==> config.mk <==
export PLATFORM = asap7
export DESIGN_NAME = memwb_skid_stage
export DESIGN_NICKNAME = d
export VERILOG_FILES = /design/src/rtl/memwb_skid_stage.sv
export SDC_FILE = /design/constraint.sdc
export NUM_CORES = 1
export LEC_CHECK = 0
export ABC_AREA = 1
export BUFFER_PORTS_ARGS = -buffer_cell BUFx4_ASAP7_75t_R
export CAP_MARGIN = 0
export CORE_MARGIN = 1
export CORE_UTILIZATION = 55
export CORNER = BC
export DETAILED_ROUTE_END_ITERATION = 6
export PLACE_DENSITY = 0.79
export SLEW_MARGIN = 20
export SYNTH_ARGS = -nofsm -noshare
export SYNTH_HDL_FRONTEND = slang
export SYNTH_SLANG_ARGS = --single-unit
==> constraint.sdc <==
# times in ps, capacitances in fF
create_clock -name clk -period 1110 [get_ports clk]
set_clock_uncertainty 10 [all_clocks]
set_input_delay 55.5 -clock clk [delete_from_list [all_inputs] [get_ports clk]]
set_output_delay 55.5 -clock clk [all_outputs]
set_load 3 [all_outputs]
==> src/rtl/memwb_skid_stage.sv <==
// MEM/WB pipeline boundary with a two-entry skid buffer.
// The main register drives the WB-side outputs. The skid register catches
// the one extra entry that can be accepted while WB is stalled, so that
// in_ready depends only on registered state and never on out_ready.
module memwb_skid_stage #(
  parameter int DATAW  = 32,
  parameter int REGIDX = 5,
  parameter int WBSELW = 2
) (
  input  logic              clk,
  input  logic              rst,
  input  logic              flush,
  input  logic              in_valid,
  output logic              in_ready,
  input  logic [DATAW-1:0]  in_dmem,
  input  logic [DATAW-1:0]  in_alu,
  input  logic [DATAW-1:0]  in_pc,
  input  logic [REGIDX-1:0] in_rd,
  input  logic [WBSELW-1:0] in_wbsel,
  input  logic              in_regwrite,
  output logic              out_valid,
  input  logic              out_ready,
  output logic [DATAW-1:0]  out_dmem,
  output logic [DATAW-1:0]  out_alu,
  output logic [DATAW-1:0]  out_pc,
  output logic [REGIDX-1:0] out_rd,
  output logic [WBSELW-1:0] out_wbsel,
  output logic              out_regwrite,
  output logic [1:0]        occupancy
);

  // Payload layout {dmem, alu, pc, rd, wbsel, regwrite}; regwrite is bit 0
  // so that flush can clear it without touching the other fields.
  localparam int PAYW = 3 * DATAW + REGIDX + WBSELW + 1;

  typedef enum logic [1:0] {
    S_EMPTY = 2'd0,
    S_ONE   = 2'd1,
    S_FULL  = 2'd2
  } state_t;

  state_t            r_state;
  logic [PAYW-1:0]   r_main;
  logic [PAYW-1:0]   r_skid;
  logic              r_out_valid;
  logic              r_in_ready;
  logic [1:0]        r_occ;

  logic [PAYW-1:0]   w_in_pay;
  logic              w_accept;
  logic              w_pop;
  logic              w_main_rw;

  assign w_in_pay = {in_dmem, in_alu, in_pc, in_rd, in_wbsel, in_regwrite};
  assign w_accept = in_valid & r_in_ready;
  assign w_pop    = r_out_valid & out_ready;

  // Handshake state machine; flags are registered next to the state so that
  // in_ready/out_valid/occupancy come straight from flops.
  always_ff @(posedge clk or posedge rst) begin
    if (rst) begin
      r_state     <= S_EMPTY;
      r_main      <= '0;
      r_skid      <= '0;
      r_out_valid <= 1'b0;
      r_in_ready  <= 1'b1;
      r_occ       <= 2'd0;
    end else if (flush) begin
      r_state     <= S_EMPTY;
      r_main[0]   <= 1'b0;
      r_skid[0]   <= 1'b0;
      r_out_valid <= 1'b0;
      r_in_ready  <= 1'b1;
      r_occ       <= 2'd0;
    end else begin
      case (r_state)
        S_EMPTY: begin
          if (w_accept) begin
            r_main      <= w_in_pay;
            r_state     <= S_ONE;
            r_out_valid <= 1'b1;
            r_in_ready  <= 1'b1;
            r_occ       <= 2'd1;
          end
        end
        S_ONE: begin
          if (w_accept && w_pop) begin
            r_main <= w_in_pay;
          end else if (w_accept) begin
            r_skid      <= w_in_pay;
            r_state     <= S_FULL;
            r_out_valid <= 1'b1;
            r_in_ready  <= 1'b0;
            r_occ       <= 2'd2;
          end else if (w_pop) begin
            r_state     <= S_EMPTY;
            r_out_valid <= 1'b0;
            r_in_ready  <= 1'b1;
            r_occ       <= 2'd0;
          end
        end
        S_FULL: begin
          if (w_pop) begin
            r_main      <= r_skid;
            r_state     <= S_ONE;
            r_out_valid <= 1'b1;
            r_in_ready  <= 1'b1;
            r_occ       <= 2'd1;
          end
        end
        default: begin
          r_state     <= S_EMPTY;
          r_out_valid <= 1'b0;
          r_in_ready  <= 1'b1;
          r_occ       <= 2'd0;
        end
      endcase
    end
  end

  assign {out_dmem, out_alu, out_pc, out_rd, out_wbsel, w_main_rw} = r_main;

  // A bubble must never write the register file.
  assign out_regwrite = w_main_rw & r_out_valid;
  assign out_valid    = r_out_valid;
  assign in_ready     = r_in_ready;
  assign occupancy    = r_occ;

endmodule
==> metrics, run 1 <==
outcome=finished with violations; failing checks=slew limit; Final min period=423 ps; Critical Path Source Type=register; # setup viols final=0; area leader, netlist=DFFASRHQNx1; Lkg Pwr=104 nW; largest net degree at the start of global routing=119; syn avg cell area=0.141 sq um; yosys warns=1; register share of total power=40.4%; clock latency on the worst-skew pair=71 ps; Async S/R FF share, synth=100%; achievable frequency=2360 MHz; cell with the most instances after synthesis=NOR2x1; Final nets=1805; Worst slew margin=-11.5%; RePlAce Congestion=0.543; vias in the first global route=11500; Yosys reg bits=212; sequential element share of the synthesized area=43.8%; Slew Viols, Final=53; WHS=4.32 ps; filler instances=1634; DRC viols=0; Primary FF master, synth=DFFASRHQNx1; routed via count=12300; setup bufs post-CTS=0; CTS sink cnt=212; area delta synth->final=20.6%; Final Cycle Share=38.1%; Core Footprint=329 sq um; Tot GR Track Use=10.3%; MaxCap Viol Count=0; Reg area=80.4 sq um; RSZ-0062 raised after global routing=no; Top Ports=217; Die Footprint=410 sq um; Worst Path Arrival=468 ps; cts hold-fix bufs=103; power share of the combinational group=42.6%; cells taking the most area after synthesis=DFFASRHQNx1 (44%), NOR2x1 (10%), NAND3x1 (9.3%); Die W=20.3 microns; power share of the clock group=17.0%; # rows=67; wire length on M2=1250 microns; Peak VDD IR=1.64 mV; Power Dens Cells=6590 mW/mm^2; kind of critical path=reg -> reg; Congestion Overflow GR=0; DR WL/cell=1.90 microns; # resized after CTS=0; Worst Max-Slew Pin Slew=357 ps; most common library cells after synthesis=NOR2x1 (217), DFFASRHQNx1 (212), BUFx2 (148), INVx1 (111), NAND2x1 (111); CP Max Fanout=37; Hold Violations, Final=0; Reg clk slew, reported paths=13 ps; setup tns final=0 ps; library cells used by synthesis=23; DR WL M4=364 microns; M3 routed WL=1770 microns; Iter 0 DRT Violations=261; CTS Root Cell=BUFx4; share of layout cells above drive strength 1=24.7%; Initial Util=55.7%; Final HPWL DP=2290 microns; Pint=0.912 mW; htree depth=1; top sig layer=M5; first-pass detailed-route iteration total=3; Post-Synthesis Cells=1297; first-pass GRT wire length=5640 microns; final wirelength=3520 microns; CTS tree=done; Post-Synthesis Cell Area=183 sq um; CTS Buffer Depth=3; Yosys top cell area share=43.8%; buffers added on ports=216; worst min-delay path category=in -> reg; Net Sw Frac=37.5%; Multi-input gate area=82.4 sq um; Worst setup EP type=register; P_sw=0.546 mW; TritonCTS Buffers=25; Die Ht=20.3 microns; CP required=1155 ps; n_diodes=0; Via density=6.64; Detail Route Antenna Nets=0
[path summary, 6_finish.rpt]
kind | from | to | slack (ps) | cells after the start
max | occupancy[1] | r_main[15] | 687 | 7
min | in_alu[14] | r_skid[54] | 4 | 4
max reg2reg | occupancy[1] | r_main[15] | 687 | 7
min reg2reg | r_skid[73] | r_skid[73] | 31 | 1
max in group asynchronous | rst | in_ready | 877 | 5
min in group asynchronous | rst | occupancy[1] | 5 | 3
[registers in the layout, summed over array words and instances, names as in the netlist]
name	flops
r_main	104
out_valid	1
occupancy	2
r_skid	104
in_ready	1
[critical path, cell delays in order (launching register included)]
cell and delay, ps:
DFFASRHQNx1 67, INVx4 15, NAND2x2 49, NOR2x2 31, NOR3x2 83, BUFx3 69
NAND3x1 13, NAND2x1 12
[power by group through the flow]
stage	registers, mW	logic, mW	clock network (mW)
floorplan	0.593	0.509	0
CTS	0.590	0.620	0.250
finish	0.589	0.621	0.248
global placement	0.594	0.604	0
global route	0.597	0.649	0.260
detailed placement	0.597	0.610	0
[area by class of cell]
| cell class | instances | area share, % |
|---|---|---|
| clock buffers | 45 | 2.98 |
| inverters | 116 | 2.36 |
| multi-input cells | 773 | 37.3 |
| flip-flops and latches | 212 | 36.3 |
| well taps | 134 | 1.77 |
| tie cells | 212 | 4.19 |
| repair buffers | 356 | 15.1 |
[cells in the final DEF (no fill, tap or decap)]
master       count
NOR2x2           4
NAND2x1        110
INVx1          110
AO21x1         104
AOI21x1        110
BUFx8           30
OR4x1            1
DFFASRHQNx1    212
INVx4            1
AND2x2           3
OA21x2           4
NOR2x1         217
OAI21x1        108
BUFx12           1
BUFx6f           3
NOR3x2           1
INVx2            3
AND3x1           1
BUFx2          136
INVx3            2
BUFx3            9
TIEHIx1        212
NAND2x2          4
BUFx4          219
NAND3x1        106
BUFx16f          3
[kinds of logic after synthesis]
kind of cell,after synthesis,share of synthesized area [%]
simple gates,447,25.8
compound gates,326,19.1
flops,212,43.8
buf+inv,311,11.3
other cells,1,0.0239
[layer usage]
| metal | up-vias | GRT usage [%] |
|---|---|---|
| M1 | 4616 | - |
| M6 | 0 | 0 |
| M7 | - | 0 |
| M5 | 0 | 2.41 |
| M2 | 6806 | 24.0 |
| M3 | 701 | 21.5 |
| M4 | 156 | 2.43 |
[metrics by stage]
stage	utilization, %	cell area [sq um]	cells	setup slack (ps)	power [mW]
6_report	67.2	221	1848	687	1.46
3_3_place_gp	62.1	204	1675	700	1.20
3_5_place_dp	62.1	204	1675	699	1.21
5_1_grt	67.2	221	1848	677	1.51
4_1_cts	66.4	219	1823	699	1.46
2_1_floorplan	-	193	1508	496	1.10
Power figures use the tool's default switching activity.
==> run 2, diff against run 1 <==
--- a/config.mk
+++ b/config.mk
@@ -9,7 +9,7 @@
 export BUFFER_PORTS_ARGS = -buffer_cell BUFx4_ASAP7_75t_R
 export CAP_MARGIN = 0
 export CORE_MARGIN = 1
-export CORE_UTILIZATION = 55
+export CORE_UTILIZATION = 53
 export CORNER = BC
 export DETAILED_ROUTE_END_ITERATION = 6
 export PLACE_DENSITY = 0.79
==> constraint.sdc (replaced) <==
# times in ps, capacitances in fF
create_clock -name clk -period 371 [get_ports clk]
set_clock_uncertainty 10 [all_clocks]
set_input_delay 18.55 -clock clk [delete_from_list [all_inputs] [get_ports clk]]
set_output_delay 18.55 -clock clk [all_outputs]
set_load 3 [all_outputs]
==> metrics, run 2 (same netlist as run 1, synthesis figures left out) <==
Die W=20.6 microns; share of layout cells above drive strength 1=39.8%; Die Footprint=424 sq um; Reg clk slew, reported paths=13 ps; Slew Viols, Final=0; Util after Layout=74.2%; Setup WS post-layout=66.5 ps; CP required=416 ps; kind of critical path=reg -> reg; Worst slew margin=30.1%; reg-to-reg startpoint=occupancy[1]; Power Dens Cells=18300 mW/mm^2; CP Max Fanout=20; Worst Hold Depth=6; routed via count=14400; master of the slowest instance on the critical path=DFFASRHQNx1; Inst Count DP=1706; setup tns final=0 ps; Multi-input gate area=82.4 sq um; Tot GR Track Use=11.1%; worst min-delay path category=in -> reg; DRC viols=0; Final HPWL DP=2450 microns; MaxCap Viol Count=0; CTS sink cnt=212; Finished Layout Cells=2279; Die Ht=20.6 microns; area delta synth->final=37.7%; CTS Buffer Depth=3; first-pass GRT wire length=6320 microns; most frequent cells in the layout=BUFx2 (543), BUFx4 (219), NOR2x1 (217), DFFASRHQNx1 (212), TIEHIx1 (212); achievable frequency=3280 MHz; Initial Util=53.9%; TritonCTS Buffers=25; # setup viols final=0; M3 routed WL=2270 microns; Core Footprint=340 sq um; RePlAce Congestion=0.549; first-pass detailed-route iteration total=4; design area=252 sq um; Congestion Overflow GR=0; Hold Violations, Final=0; Placed Area=208 sq um; Detail Route Antenna Nets=0; htree depth=1; Top Ports=217; # resized after CTS=0; n_diodes=0; vias in the first global route=13100; commonest non-fill, non-tap cell in the layout=BUFx2; largest net degree at the start of global routing=119; # rows=68; final wirelength=4220 microns; Worst setup EP type=register; WHS=2.74 ps; delay-heaviest family, CP=simple AND/OR/NAND/NOR gates; outcome=complete, no violations; post-place setup slack=97.7 ps; Final nets=2240; CTS Root Cell=BUFx4; crit-path cells=INVx4 > NOR2x1 > AND3x1 > NAND2x2 > BUFx3 > NOR2x1 > BUFx2 > AOI21x1 > BUFx2; Final Cycle Share=82.1%; cts hold-fix bufs=352; Worst Max-Slew Pin Slew=224 ps; Crit path depth=9; beginning of the worst hold path=in_dmem[6]; Final min period=304 ps; clock latency on the worst-skew pair=71 ps; RSZ-0062 raised after global routing=no; Via density=6.33; DR WL/cell=1.85 microns; wire length on M2=1330 microns; Worst Path Arrival=349 ps; critical path's largest stage delay=67 ps; filler instances=1425; Worst setup startpoint=occupancy[1]; total power=4.63 mW; Peak VDD IR=4.55 mV; CP bufs+invs=4; Worst R2R Path Depth=9; Critical Path Source Type=register; buffers added on ports=216; Iter 0 DRT Violations=360; Lkg Pwr=127 nW; DR WL M4=444 microns; Reg area=80.4 sq um; CTS tree=done; setup bufs post-CTS=0
[run 2: cell types whose count changed in the layout (fill, tap and decap cells not counted)]
cell     previous run  this run
BUFx8              30        25
INVx3               2         1
BUFx16f             3         1
INVx4               1         2
BUFx6f              3        13
BUFx2             136       543
BUFx3               9        28
[run 2: where the power goes]
| part | internal (mW) | leakage (nW) | total, mW | switching, mW |
|---|---|---|---|---|
| Clock | 0.375 | 4.70 | 0.672 | 0.297 |
| Sequential | 1.49 | 25.2 | 1.77 | 0.278 |
| Combinational | 1.02 | 97.3 | 2.19 | 1.17 |
| Total | 2.89 | 127 | 4.63 | 1.74 |
[run 2: metal layers]
layer  global-route usage [%]  part of all wire, %  vias up
M6                          0                    0        0
M5                       2.94                  4.0        0
M1                          -                    -     5480
M2                       24.8                   32     7822
M3                       23.8                   54      951
M4                       2.41                   11      176
M7                          0                    0        -
[run 2: path summary, 6_finish.rpt]
check,to,slack (ps)
max in group asynchronous,r_main[100],205
hold / removal,r_main[78],3
setup reg to reg,r_skid[86],67
min in group asynchronous,r_skid[90],8
setup / recovery,r_skid[86],67
hold reg to reg,r_main[88],35
[run 2: worst register-to-register path, delay by kind of cell (launching register included)]
| family | cells | stage delay, ps |
|---|---|---|
| AOI/OAI and AO/OA | 1 | 8 |
| buffers and inverters | 4 | 97 |
| DFF | 1 | 67 |
| and+or+nand+nor | 4 | 106 |
[run 2: cell type report]
class	count	area share, %
clock buffer	39	2.23
timing repair buffer	791	26.0
inverter	116	2.07
multi-input combinational	773	32.7
sequential	212	31.8
tap	136	1.57
tie	212	3.67
==> run 3, diff against run 2 <==
==> constraint.sdc (replaced) <==
# times in ps, capacitances in fF
create_clock -name clk -period 260 [get_ports clk]
set_clock_uncertainty 10 [all_clocks]
set_input_delay 13 -clock clk [delete_from_list [all_inputs] [get_ports clk]]
set_output_delay 13 -clock clk [all_outputs]
set_load 3 [all_outputs]
==> metrics, run 3 (same netlist as run 1, synthesis figures left out) <==
outcome=complete, no violations; most frequent cells in the layout=BUFx2 (552), BUFx4 (219), NOR2x1 (217), DFFASRHQNx1 (212), TIEHIx1 (212); Top Ports=217; Reg clk slew, reported paths=12 ps; DR WL/cell=1.92 microns; CP required=318 ps; Congestion Overflow GR=0; Hold Violations, Final=0; Worst Max-Slew Pin Slew=178 ps; CTS sink cnt=212; Critical Path Source Type=register; RSZ-0062 raised after global routing=no; clock latency on the worst-skew pair=72 ps; Util after Layout=75.4%; worst min-delay path category=in -> reg; achievable frequency=3950 MHz; buffers added on ports=216; CTS Buffer Depth=3; beginning of the worst hold path=in_dmem[1]; routed via count=14700; Final nets=2277; worst r2r dst=r_main[68]; Lkg Pwr=131 nW; Worst slew margin=44.3%; final wirelength=4440 microns; Iter 0 DRT Violations=306; Setup WS post-layout=7.03 ps; # setup viols final=0; n_diodes=0; MaxCap Viol Count=0; share of layout cells above drive strength 1=40.8%; Worst setup EP type=register; Worst setup startpoint=occupancy[0]; post-place setup slack=15.3 ps; DRC viols=0; # rows=68; Die W=20.6 microns; area delta synth->final=39.8%; Peak VDD IR=6.03 mV; Final min period=253 ps; Slew Viols, Final=0; commonest non-fill, non-tap cell in the layout=BUFx2; Die Footprint=424 sq um; CTS Root Cell=BUFx4; kind of critical path=reg -> reg; Worst R2R Path Depth=7; Min-Delay Endpoint=r_main[73]; Worst Path Arrival=311 ps; RePlAce Congestion=0.560; Core Footprint=340 sq um; largest net degree at the start of global routing=69; first-pass GRT wire length=6320 microns; Final HPWL DP=2640 microns; filler instances=1405; vias in the first global route=13100; Die Ht=20.6 microns; Via density=6.35; TritonCTS Buffers=26; Worst Hold Depth=7; Detail Route Antenna Nets=0; first-pass detailed-route iteration total=4; setup tns final=0 ps; Final Cycle Share=97.3%; htree depth=1; CTS tree=done; CP Max Fanout=50; Power Dens Cells=25700 mW/mm^2; r2r setup slk=7 ps; Tot GR Track Use=11.1%; Initial Util=53.9%; reg-to-reg startpoint=occupancy[0]
[run 3: changes by cell type in the layout (fill, tap and decap cells not counted)]
cell,previous run,this run
BUFx3,28,46
BUFx2,543,552
BUFx6f,13,21
BUFx8,25,27
BUFx16f,1,0
BUFx24,0,1
[run 3: critical path, stage by stage, from the launching register on]
cell and delay [ps]:
DFFASRHQNx1 62, NAND2x2 23, BUFx6f 25, BUFx6f 27
NOR2x1 18, AO21x1 21, NAND3x1 13, NAND2x1 9
[run 3: cell type report]
class	instances	area, sq um	share of cell area (%)
Timing Repair Buffer	827	69.2	27.0
Sequential cell	212	80.4	31.3
Tap cell	136	3.97	1.55
Multi-Input combinational cell	773	82.4	32.2
Inverter	116	5.23	2.04
Tie cell	212	9.27	3.62
Clock buffer	40	5.92	2.31
[run 3: per-stage QoR]
stage               cells  cell area, sq um  total power [mW]  hold WS, ps
floorplan            1508               193              4.69         4.49
global placement     1732               211              5.16         23.0
detailed placement   1732               211              5.21         23.2
CTS                  2128               243              6.47        -51.1
global route         2316               256              6.79         1.20
finish               2316               256              6.60         4.45
[run 3: routing by layer]
| layer | global-route usage [%] | wire [microns] |
|---|---|---|
| M4 | 2.32 | 473 |
| M2 | 25.3 | 1430 |
| M7 | 0 | 0 |
| M6 | 0 | 0 |
| M5 | 2.68 | 178 |
| M3 | 23.6 | 2360 |
[run 3: worst max path at each step]
stage,end,cells after the start
after floorplan,r_skid[10],8
after global placement,r_main[75],8
after detailed placement,r_main[68],8
after CTS,r_skid[4],10
after global routing,r_skid[66],10
final,r_main[68],7
[run 3: timing repair]
| action | 4_1_cts | 5_1_grt |
|---|---|---|
| setup buffers | 0 | 1 |
| hold endpoints to repair | 273 | 282 |
| setup endpoints to repair | 0 | 58 |
| resized for setup | 0 | 0 |
| hold buffers | 356 | 187 |
[run 3: power by group]
| part | internal (mW) | switching, mW |
|---|---|---|
| clock network | 0.566 | 0.429 |
| registers | 2.13 | 0.403 |
| logic | 1.41 | 1.66 |
